File: src/rtl/uart_host.sv
// uart_host: 32-bit word <-> 8N1 serial bridge, one bit per clk, TX and RX fully independent.
// Latency: TX start bit one cycle after the tx_valid/tx_ready handshake; rx_valid the cycle after byte 3's stop bit.
// Backpressure: tx_ready is low for the 40 cycles a word is on the line; the receive side cannot be stalled.
// Ports: clk, nrst (async, active-low); tx_data/tx_valid/tx_ready -> txd;
//        rxd -> rx_data/rx_valid, plus rx_eof (frame ended) and rx_err (framing error or truncated word) pulses.
module uart_host #(
  parameter int unsigned IDLE_EOF = 16
) (
  input  logic        clk,
  input  logic        nrst,
  input  logic [31:0] tx_data,
  input  logic        tx_valid,
  output logic        tx_ready,
  output logic        txd,
  input  logic        rxd,
  output logic [31:0] rx_data,
  output logic        rx_valid,
  output logic        rx_eof,
  output logic        rx_err
);

  // ---------------------------------------------------------------- transmit
  typedef enum logic [1:0] {TX_IDLE, TX_START, TX_DATA, TX_STOP} tx_state_t;

  tx_state_t   tx_state;
  logic [31:0] tx_word;     // byte on the line is always tx_word[31:24]
  logic [2:0]  tx_bitcnt;
  logic [1:0]  tx_bytecnt;
  logic [7:0]  tx_byte;

  assign tx_byte = tx_word[31:24];

  always_ff @(posedge clk or negedge nrst) begin
    if (!nrst) begin
      tx_state   <= TX_IDLE;
      tx_word    <= '0;
      tx_bitcnt  <= '0;
      tx_bytecnt <= '0;
      txd        <= 1'b1;
      tx_ready   <= 1'b1;
    end else begin
      case (tx_state)
        TX_IDLE: begin
          if (tx_valid) begin
            tx_word    <= tx_data;
            tx_bytecnt <= '0;
            txd        <= 1'b0;
            tx_ready   <= 1'b0;
            tx_state   <= TX_START;
          end
        end
        TX_START: begin
          txd       <= tx_byte[0];
          tx_bitcnt <= '0;
          tx_state  <= TX_DATA;
        end
        TX_DATA: begin
          if (tx_bitcnt == 3'd7) begin
            txd      <= 1'b1;
            tx_state <= TX_STOP;
          end else begin
            txd       <= tx_byte[tx_bitcnt + 3'd1];
            tx_bitcnt <= tx_bitcnt + 3'd1;
          end
        end
        TX_STOP: begin
          if (tx_bytecnt == 2'd3) begin
            tx_ready <= 1'b1;
            tx_state <= TX_IDLE;
          end else begin
            // next byte starts straight after this stop bit, no idle gap
            tx_word    <= {tx_word[23:0], 8'h00};
            tx_bytecnt <= tx_bytecnt + 2'd1;
            txd        <= 1'b0;
            tx_state   <= TX_START;
          end
        end
        default: tx_state <= TX_IDLE;
      endcase
    end
  end

  // ----------------------------------------------------------------- receive
  typedef enum logic [1:0] {RX_IDLE, RX_DATA, RX_STOP, RX_WAIT} rx_state_t;

  localparam logic [7:0] EOF_CNT = 8'(IDLE_EOF);

  rx_state_t   rx_state;
  logic [7:0]  rx_shift;
  logic [2:0]  rx_bitcnt;
  logic [1:0]  rx_bytecnt;
  logic [23:0] rx_hi;       // bytes 0..2 of the word being assembled
  logic [7:0]  idle_cnt;
  logic        word_seen;   // a word completed since the last rx_eof
  logic        idle_hit;

  // true only on the cycle the idle count steps onto IDLE_EOF, so it fires once per idle stretch
  assign idle_hit = (rx_state == RX_IDLE) && rxd && (idle_cnt == EOF_CNT - 8'd1);

  always_ff @(posedge clk or negedge nrst) begin
    if (!nrst) begin
      rx_state   <= RX_IDLE;
      rx_shift   <= '0;
      rx_bitcnt  <= '0;
      rx_bytecnt <= '0;
      rx_hi      <= '0;
      idle_cnt   <= '0;
      word_seen  <= 1'b0;
      rx_data    <= '0;
      rx_valid   <= 1'b0;
      rx_eof     <= 1'b0;
      rx_err     <= 1'b0;
    end else begin
      rx_valid <= 1'b0;
      rx_eof   <= 1'b0;
      rx_err   <= 1'b0;

      if (rx_state == RX_IDLE && rxd) begin
        if (idle_cnt != EOF_CNT) idle_cnt <= idle_cnt + 8'd1;
      end else begin
        idle_cnt <= '0;
      end

      case (rx_state)
        RX_IDLE: begin
          if (!rxd) begin
            rx_bitcnt <= '0;
            rx_state  <= RX_DATA;
          end else if (idle_hit) begin
            if (rx_bytecnt != 2'd0) begin
              rx_err     <= 1'b1;
              rx_bytecnt <= '0;
            end else if (word_seen) begin
              rx_eof    <= 1'b1;
              word_seen <= 1'b0;
            end
          end
        end
        RX_DATA: begin
          // LSB arrives first, so shift right and insert at the top
          rx_shift  <= {rxd, rx_shift[7:1]};
          rx_bitcnt <= rx_bitcnt + 3'd1;
          if (rx_bitcnt == 3'd7) rx_state <= RX_STOP;
        end
        RX_STOP: begin
          if (rxd) begin
            case (rx_bytecnt)
              2'd0: rx_hi[23:16] <= rx_shift;
              2'd1: rx_hi[15:8]  <= rx_shift;
              2'd2: rx_hi[7:0]   <= rx_shift;
              default: begin
                rx_data   <= {rx_hi, rx_shift};
                rx_valid  <= 1'b1;
                word_seen <= 1'b1;
              end
            endcase
            rx_bytecnt <= rx_bytecnt + 2'd1;
            rx_state   <= RX_IDLE;
          end else begin
            rx_err     <= 1'b1;
            rx_bytecnt <= '0;
            rx_state   <= RX_WAIT;
          end
        end
        RX_WAIT: begin
          // hold off until the line goes high so a stuck-low line is not read as bytes
          if (rxd) rx_state <= RX_IDLE;
        end
        default: rx_state <= RX_IDLE;
      endcase
    end
  end

endmodule

File: config.mk
export PLATFORM = ihp-sg13g2
export DESIGN_NAME = uart_host
export DESIGN_NICKNAME = d
export VERILOG_FILES = /design/src/rtl/uart_host.sv
export SDC_FILE = /design/constraint.sdc
export NUM_CORES = 1
export LEC_CHECK = 0
export BUFFER_PORTS_ARGS = -buffer_cell sg13g2_buf_4
export CAP_MARGIN = 20
export CORE_ASPECT_RATIO = 1.5
export CORE_MARGIN = 24
export CORE_UTILIZATION = 50
export DETAILED_ROUTE_END_ITERATION = 7
export GPL_TIMING_DRIVEN = 0
export PLACE_DENSITY = 0.83
export SKIP_LAST_GASP = 1
export SYNTH_ARGS = -nofsm -noshare
export SYNTH_HDL_FRONTEND = slang
export SYNTH_SLANG_ARGS = --single-unit
export TNS_END_PERCENT = 5
File: constraint.sdc
create_clock -name clk -period 1.3 [get_ports clk]
set_input_delay 0.065 -clock clk [delete_from_list [all_inputs] [get_ports clk]]
set_output_delay 0.065 -clock clk [all_outputs]
set_load 0.03 [all_outputs]
* Word level (Yosys, flattened, before mapping)
Cells that the tools add are included.
** Operators by class
- Add/sub/neg operators :: 5
- Equal/unequal tests :: 28
- Magnitude comparators :: 1
- Bitwise logic cells :: 1
- Reductions and logical operators :: 24
- Multiplexer cells :: 53
** Operators by type and width (count)
- $mux 32 :: 2
- $pmux 32 s2 :: 1
- $ne 2x2->1 const B :: 13
- $mux 2 :: 12
- $mux 1 :: 23
- $reduce_and 3->1 :: 7
- $mux 8 :: 2
- $pmux 2 s4 :: 2
- $eq 2x2->1 const B :: 6
- $pmux 3 s2 :: 2
- $reduce_bool 2->1 :: 5
- $add 8x1->8 const B :: 1
- $eq 8x4->1 const B :: 1
- $ne 8x5->1 const B :: 1
- $pmux 2 s2 :: 2
- $reduce_and 2->1 :: 4
- $add 3x1->3 const B :: 2
- $eq 2x1->1 const B :: 3
- $eq 3x3->1 const B :: 2
- $logic_not 2->1 :: 3
- $mux 3 :: 2
- $pmux 1 s2 :: 3
- $reduce_and 6->1 :: 1
- $add 2x1->2 const B :: 2
- 8 further kinds :: 10
** Storage, ports and cells
- Input port bits :: 36
- Register bits after elaboration :: 124
- Word-level logic and storage cells :: 131

* Longest topological paths before layout
Gate-level depths: netlist (run 1).
- Word-level depth :: 6
- Gate-level depth with buffers :: 8

* Worst setup path before layout (run 1)
OpenSTA, ideal clock, no wires.
- Kind :: reg-to-reg
- Start point :: register rx_state[1]
- End point :: register rx_data[10]
- Cell stages (with the launch flop) :: 7
- Arrival :: 0.875 ns
- Data required time :: 1.178 ns
- Period minus slack after synthesis :: 0.997 ns
- Path slack :: 0.303 ns
- Path through :: dfrbpq_1 -> buf_8 -> nor2b_2 -> and4_1 -> buf_8 -> buf_8 -> mux2_1
** Between the ends
- Longest elaborated chain between the ends :: 2
** Ends and longest elaborated chain
- start, declared :: RTL line 88 : rx_state_t rx_state;
- start signal, assigned :: RTL line 102 : rx_state <= RX_IDLE;
- start signal, assigned :: RTL line 128 : rx_state <= RX_DATA;
- start signal, assigned :: RTL line 143 : if (rx_bitcnt == 3'd7) rx_state <= RX_STOP;
- $eq 2x2->1 :: RTL line 124 : case (rx_state)
- $reduce_and 3->1 (no line)
- end signal, assigned :: RTL line 152 : rx_data <= {rx_hi, rx_shift};
- end, declared :: RTL line 16 : output logic [31:0] rx_data,
Every way passes these cells.
A chain may end at the register's enable or synchronous reset.

* Final worst setup path (run 1)
- Start point :: register rx_state[1]
- End point :: register rx_data[8]
The elaborated chain is that of the path after synthesis.

==> results of run 1 <==
-- per-stage QoR --
| stage | worst slack (ns) | hold WS [ns] | util |
|---|---|---|---|
| 5_1_grt | -0.0938 | 0.0175 | 0.693 |
| 3_3_place_gp | 0.203 | 0.214 | 0.565 |
| 2_1_floorplan | 0.303 | 0.162 | - |
| 4_1_cts | -0.0353 | 0.0155 | 0.689 |
| 3_5_place_dp | -0.408 | 0.241 | 0.581 |
| 6_report | -0.0383 | 0.0311 | 0.693 |
-- sequential cells by signal, indices dropped and copies added (netlist names) --
register and cells:
rx_bitcnt 3, txd 1, rx_shift 8, rx_valid 1, tx_state 2, idle_cnt 8
tx_word 32, rx_eof 1, rx_data 32, rx_hi 24, rx_err 1, rx_bytecnt 2
rx_state 2, tx_bitcnt 3, tx_ready 1, tx_bytecnt 2, word_seen 1
-- cells in the final DEF (no fill, tap or decap), types with 4 or more instances in the layout --
cell type / netlist / routed
dfrbpq_1: 124 / 123
buf_4: 3 / 77
mux2_1: 65 / 65
buf_8: 18 / 53
nand2_1: 50 / 50
buf_1: 8 / 49
o21ai_1: 46 / 46
dlygate4sd3_1: 0 / 34
a21oi_1: 31 / 31
and2_1: 25 / 25
buf_16: 1 / 17
nor2_1: 14 / 14
buf_2: 6 / 12
inv_1: 7 / 11
nand2b_1: 8 / 8
nor2b_1: 8 / 8
nand4_1: 6 / 6
xor2_1: 6 / 6
nand3_1: 6 / 6
and4_1: 4 / 4
-- power by group through the flow --
| stage | sequential [mW] | clock, mW | combinational (mW) |
|---|---|---|---|
| global placement | 7.26 | 0 | 2.64 |
| floorplan | 7.16 | 0 | 2.10 |
| global route | 7.37 | 5.28 | 3.51 |
| finish | 7.28 | 5.08 | 3.26 |
| CTS | 7.27 | 5.09 | 3.11 |
| detailed placement | 7.30 | 0 | 2.93 |
-- kinds of logic after synthesis --
family | after synthesis
and+or+nand+nor | 142
DFF | 124
AOI/OAI and AO/OA | 83
muxes | 66
buffers and inverters | 43
xor gates and xnor gates | 8
-- layout make-up --
type | count | area (um2)
inverter | 7 | 38.1
timing repair buffer | 157 | 2030
fill | 786 | 6030
multi-input combinational | 299 | 3350
buffer | 36 | 626
sequential | 124 | 6080
clock buffer | 49 | 1500
clock inverter | 4 | 21.8
-- per-layer routing --
metal | GRT usage | part of all wire | routed length [um]
Metal2 | 0.197 | 0.55 | 11100
Metal3 | 0.111 | 0.41 | 8200
Metal4 | 0.00472 | 0.037 | 751
Metal5 | 0 | 0 | 0
-- critical path, cell delays in order (launching register included) --
cell and delay, ns:
dfrbpq_1 0.18, buf_8 0.08, nor2b_2 0.14, and4_1 0.21
buf_8 0.10, buf_8 0.08, buf_1 0.21, mux2_1 0.22
-- final timing paths --
| kind | endpoint | cells after the start | from |
|---|---|---|---|
| setup / recovery | rx_data[8] | 7 | rx_state[1] |
| hold / removal | rx_state[0] | 3 | rxd |
| hold reg to reg | tx_word[29] | 2 | tx_word[29] |
| max in group asynchronous | tx_word[16] | 5 | nrst |
| setup reg to reg | rx_data[8] | 7 | rx_state[1] |
| min in group asynchronous | rx_shift[7] | 3 | nrst |
-- timing repair --
action,CTS,global route
hold endpoints to repair,34,0
resized for setup,12,7
endpoints found under the setup margin,54,45
pin swaps,1,4
hold buffers,34,0
setup buffers,2,7
==> reports/results.tsv, run 1 <==
metric	value	unit
status	finished with violations	
violations	max-fanout violations, negative setup slack	
comb_power_share	0.209	
synth-main-ff-cell	dfrbpq_1	
total_power	15.6	mW
synth_compound_area_frac	0.0763	
critPathKind	reg -> reg	
sw_frac_of_total	0.225	
r2r_slack	-0.04	ns
antenna_found_initial	0	
antenna_left	0	
dr.pass1.iters	4	
path_clk_slew	0.02	ns
period_share	1.03	
clock_power_share	0.325	
hold_viol_final	0	
grt-ovfl-total	0	
core	19700	um2
worstHoldPathType	in -> reg	
setup_viol	8	
floorplan.rows	45	
clkLatencyLatePin	0.36	ns
worstMarginPinSlew	0.277	ns
synthTopCellsByCount	dfrbpq_1, mux2_1, nand2_1, o21ai_1, a21oi_1	
relSlewSlack	0.890	
die-area	36400	um2
clockBufferDepth	3	
drive_gt1_frac	0.251	
max_freq	747	MHz
start_util	0.513	
wl	20000	um
drv_fanout	1	
yosys.cell_count.top_type	dfrbpq_1	
cts_buffers	49	
synthCells	466	
ys.warnings.count	1	
vdd_drop_max	24400	uV
synth_seq_cells	124	
grt_pass1_vias	4394	
power.leakage	526	nW
syn_to_final_growth	35.3	%
slew_violations	0	
synth_comb_area_leader	simple AND/OR/NAND/NOR gates	
nWellTaps	0	
die_w	164	um
stdcell_area	13600	um2
vias_per_cell	6.27	
gp_congestion	0.519	
cts.sinks	124	
path_max_fanout	8	
cts_tree	done	
layout.cells.non_filler	676	
muxShareOfSynthArea	0.119	
synth_seq_area_share	0.602	
drc	0	
synthXorXnorAreaFrac	0.0115	
cts-root-buf	buf_8	
crit_path_end_kind	register	
antennaDiodeCount	0	
ys_types	36	
p_per_area	1140	nW/um2
worst_slack	-0.0383	ns
vias	4238	
grt_pass1_wl	30900	um
portBuffers	71	
synth_top_area_share	0.602	
synth_nets	502	
worstPathRequired	1.54	ns
cp.arrival	1.58	ns
placed_area	11400	um2
synthSimpleGateAreaFrac	0.125	
dp.cells	580	
internal_power	12.1	mW
htreeDepth	5	
grt.total_usage	0.0757	
drt_iter0_markers	235	
fin_tns_setup	-0.267	ns
yosys-top-cells-area	dfrbpq_1, mux2_1, buf_8, o21ai_1, nand2_1	
seq_power_share	0.466	
min_period	1.34	ns
hpwl	14000	um
cp-start-kind	register	
avgRoutedWirePerCell	29.7	um
num_io_pins	73	
synth_area_leader_cell	dfrbpq_1	
rsz0062_at_grt	yes	
drv_cap	0	
syn_area	10100	um2
grt_max_degree	17	
avgSynthCellArea	21.6	um2
dieHeight	222	um
p_switching	3.51	mW
fin_nets	710	
fin_skew	0.00603	ns
(Power assumes the default switching activity.)
==> inputs of run 2 (changes only) <==
--- a/config.mk
+++ b/config.mk
@@ -10,6 +10,7 @@
 export CORE_ASPECT_RATIO = 1.5
 export CORE_MARGIN = 24
 export CORE_UTILIZATION = 50
+export CTS_BUF_LIST = sg13g2_buf_4
 export DETAILED_ROUTE_END_ITERATION = 7
 export GPL_TIMING_DRIVEN = 0
 export PLACE_DENSITY = 0.83
==> run 2 against run 1 <==
The flow still finishes with violations (max-fanout violations, negative setup slack). Global-route usage decreased by 0.18 points. Setup slack gained 0.0023 ns. Sequential share of layout area is 2.8 points higher. Via count shrank 1.6%. Largest cell class unchanged. Largest power group unchanged.
==> reports/results.tsv, run 2 (same netlist as run 1, synthesis figures left out) <==
metric	value	unit
drt_iter0_markers	203	
r2r_slack	-0.04	ns
worstPathRequired	1.56	ns
gp_congestion	0.519	
critPathKind	reg -> reg	
cts-root-buf	buf_4	
dp.cells	580	
drive_gt1_frac	0.252	
relSlewSlack	0.893	
hpwl	14000	um
grt-ovfl-total	0	
reg_top3	rx_data: 32 flops, tx_word: 32 flops, rx_hi: 24 flops	
period_share	1.03	
hold_viol_final	0	
worst_slack	-0.0359	ns
nWellTaps	0	
crit_path_frequent_cell	buf_8	
cts_tree	done	
critPathBufInv	4	
min_period	1.34	ns
fin_skew	0.00778	ns
drc	0	
final_cell_mix	buf_4, dfrbpq_1, mux2_1	
setup_viol	8	
vdd_drop_max	18800	uV
cts.sinks	124	
clockBufferDepth	3	
status	finished with violations	
slowest_stage	mux2_1	
crit_path_end_kind	register	
wl	19400	um
die_w	164	um
reg2reg_from	rx_state[1]	
utilization	0.653	
grt_max_degree	17	
path_clk_slew	0.04	ns
grt_pass1_vias	4373	
antennaDiodeCount	0	
worstHoldPathType	in -> async	
drv_fanout	1	
power.leakage	545	nW
die-area	36400	um2
num_io_pins	73	
vias	4169	
antenna_left	0	
cp-start-kind	register	
p_per_area	1000	nW/um2
layout.cells.non_filler	675	
core	19700	um2
max_freq	749	MHz
dieHeight	222	um
holdWs	0.191	ns
cp_top_family	buffers and inverters	
violations	max-fanout violations, negative setup slack	
portBuffers	71	
fin_nets	709	
avgRoutedWirePerCell	28.8	um
dr.pass1.iters	4	
placed_area	11400	um2
syn_to_final_growth	27.3	%
slew_violations	0	
total_power	12.8	mW
grt_pass1_wl	30100	um
cp.arrival	1.59	ns
drv_cap	0	
ff2ff_path_depth	7	
floorplan.rows	45	
antenna_found_initial	0	
post-place-ws	-0.408	ns
fin_tns_setup	-0.246	ns
vias_per_cell	6.18	
cp.depth	7	
grt.total_usage	0.0739	
cp_slowest_stage_delay	0.22	ns
layout_commonest_cell	buf_4	
stdcell_area	12800	um2
path_max_fanout	8	
worstPathCellList	buf_8, nor2b_2, and4_1, buf_8, buf_8, buf_1, mux2_1	
start_util	0.513	
rr_endpoint	rx_data[9]	
rsz0062_at_grt	yes	
cts_buffers	49	
worstMarginPinSlew	0.268	ns
clkLatencyLatePin	0.38	ns
htreeDepth	5	
-- run 2: final cells by class --
type | count | area, um2
Clock inverter | 4 | 21.8
Multi-Input combinational cell | 299 | 3350
Inverter | 7 | 38.1
Timing Repair Buffer | 156 | 2020
Fill cell | 872 | 6840
Buffer | 36 | 626
Clock buffer | 49 | 711
Sequential cell | 124 | 6080
-- run 2: repair_timing --
action / CTS / global route
hold buffers: 35 / 0
endpoints found under the setup margin: 54 / 50
setup buffers: 3 / 4
gates resized for setup: 11 / 6
endpoints found under the hold margin: 36 / 0
pin swaps: 2 / 3
-- run 2: power breakdown --
part           switching [mW]  internal [mW]  total, mW
logic                    1.52           1.68       3.20
registers               0.494           6.76       7.25
clock network            1.02           1.38       2.40
-- run 2: how the worst max path moves through the flow --
| stage | startpoint | endpoint | slack [ns] |
|---|---|---|---|
| 6_report | rx_state[1] | rx_data[9] | -0.04 |
| 3_3_place_gp | nrst | rx_data[20] | 0.20 |
| 2_1_floorplan | rx_state[1] | rx_data[10] | 0.30 |
| 5_1_grt | rx_state[1] | rx_data[1] | -0.09 |
| 4_1_cts | rx_state[1] | rx_data[19] | -0.04 |
| 3_5_place_dp | tx_state[0] | tx_word[2] | -0.41 |
-- run 2: worst register-to-register path, stage delays in order (launching register included) --
cell and delay (ns):
dfrbpq_1 0.19, buf_8 0.08, nor2b_2 0.14, and4_1 0.20
buf_8 0.10, buf_8 0.08, buf_1 0.21, mux2_1 0.22
-- run 2: routing by layer --
| metal | global-route usage | wire length [um] |
|---|---|---|
| Metal5 | 0 | 0 |
| Metal4 | 0.00559 | 941 |
| Metal2 | 0.194 | 10500 |
| Metal3 | 0.106 | 7990 |
==> inputs of run 3 (changes only) <==
--- a/config.mk
+++ b/config.mk
@@ -12,7 +12,6 @@
 export CORE_UTILIZATION = 50
 export CTS_BUF_LIST = sg13g2_buf_4
 export DETAILED_ROUTE_END_ITERATION = 7
-export GPL_TIMING_DRIVEN = 0
 export PLACE_DENSITY = 0.83
 export SKIP_LAST_GASP = 1
 export SYNTH_ARGS = -nofsm -noshare
==> run 3 against run 2 <==
The flow finishes with violations (max-fanout violations). Clock skew is 0.0044 ns higher. Design area is 4.4% lower. Count of clock-buffer cells in the layout did not move. Power down 5.7%. Die area is the same. Critical path depth shrank 1. Critical endpoint is now tx_word[28]. Non-clock buffer count shrank 24. Sequential power up 1%.
==> reports/results.tsv, run 3 (same netlist as run 1, synthesis figures left out) <==
metric	value	unit
status	finished with violations	
violations	max-fanout violations	
worst_slack	0.0608	ns
cp_slowest_stage_delay	0.25	ns
max_freq	807	MHz
path_clk_slew	0.04	ns
cts-root-buf	buf_4	
dieHeight	222	um
grt.total_usage	0.0691	
antennaDiodeCount	0	
worstHoldPathType	in -> reg	
portBuffers	72	
hpwl	13000	um
p_per_area	986	nW/um2
worstPathCellList	nand4_1, nand4_1, buf_1, buf_1, nand2_1, o21ai_1	
vias	3975	
worstPathRequired	1.55	ns
total_power	12.1	mW
fillerInstances	914	
hold_viol_final	0	
cts_buffers	49	
htreeDepth	5	
grt_pass1_vias	4195	
cp-start-kind	register	
slowest_stage	dfrbpq_1	
start_util	0.513	
die-area	36400	um2
antenna_left	0	
cp.arrival	1.49	ns
vdd_drop_max	22300	uV
relSlewSlack	0.890	
clockBufferDepth	3	
period_share	0.953	
worstMarginPinSlew	0.276	ns
holdWs	0.234	ns
stdcell_area	12300	um2
path_max_fanout	8	
placed_area	11000	um2
vias_per_cell	6.11	
grt-ovfl-total	0	
utilization	0.624	
num_io_pins	73	
cts_tree	done	
drv_fanout	1	
avgRoutedWirePerCell	27.7	um
crit_path_end_kind	register	
grt_max_degree	17	
core	19700	um2
cts.sinks	124	
slew_violations	0	
drc	0	
syn_to_final_growth	21.7	%
drv_cap	0	
reg_top3	rx_data: 32 flops, tx_word: 32 flops, rx_hi: 24 flops	
rsz0062_at_grt	yes	
cp_top_family	simple AND/OR/NAND/NOR gates	
dr.pass1.iters	4	
fin_skew	0.0122	ns
critPathKind	reg -> reg	
floorplan.rows	45	
die_w	164	um
gp_congestion	0.524	
drive_gt1_frac	0.217	
power.leakage	562	nW
clkLatencyLatePin	0.38	ns
setup_viol	0	
antenna_found_initial	0	
critPathBufInv	2	
wl	18000	um
fin_nets	685	
post-place-ws	0.0852	ns
nWellTaps	0	
drt_iter0_markers	198	
layout_commonest_cell	dfrbpq_1	
min_period	1.24	ns
grt_pass1_wl	28500	um
final_cell_mix	dfrbpq_1, buf_4, mux2_1	
[run 3: cell count changes in the layout (fill, tap and decap cells not counted)]
cell	previous run	this run
dfrbpq_2	1	0
dfrbpq_1	123	124
buf_4	124	122
buf_16	1	0
buf_8	20	0
buf_1	47	51
buf_2	14	9
[run 3: repair_timing]
| action | CTS | global route |
|---|---|---|
| setup buffers | 0 | 2 |
| resized for setup | 0 | 1 |
| hold endpoints to repair | 41 | 0 |
| endpoints found under the setup margin | 0 | 19 |
| hold buffers | 35 | 0 |
[run 3: final cells by class]
cell class / count / area, um2 / area share
repair buffers: 168 / 2080 / 0.170
clock buffers: 49 / 711 / 0.0579
multi-input cells: 299 / 3350 / 0.273
flip-flops and latches: 124 / 6070 / 0.495
inverters: 7 / 38.1 / 0.00310
clock inverters: 4 / 21.8 / 0.00177
[run 3: power breakdown]
part	switching (mW)	internal [mW]
combinational	1.24	1.13
clock	1.02	1.38
sequential	0.576	6.76
[run 3: path summary, 6_finish.rpt]
path,from,end,slack [ns],cells past startpoint
min in group asynchronous,nrst,rx_bytecnt[0],0.28,2
worst max register to register,tx_state[0],tx_word[28],0.06,6
max in group asynchronous,nrst,idle_cnt[6],0.52,4
worst min-delay path,tx_data[7],tx_word[7],0.23,4
worst min register to register,word_seen,rx_eof,0.29,1
worst max-delay path,tx_state[0],tx_word[28],0.06,6
[run 3: routing by layer]
layer / global-route usage / routed length, um / vias up
Metal3: 0.103 / 7480 / 97
Metal5: 0 / 0 / -
Metal1: - / - / 2063
Metal4: 0.00149 / 468 / 0
Metal2: 0.180 / 10100 / 1815
[run 3: per-stage QoR]
step,std cells,setup TNS [ns]
global placement,561,0
floorplan,466,0
global route,651,-0.0156
CTS,649,0
detailed placement,561,0
finish,651,0
[run 3: worst register-to-register path, stage by stage (launching register included)]
cell      delay [ns]
dfrbpq_1        0.25
nand4_1         0.25
nand4_1         0.13
buf_1           0.15
buf_1           0.18
nand2_1         0.10
o21ai_1         0.05
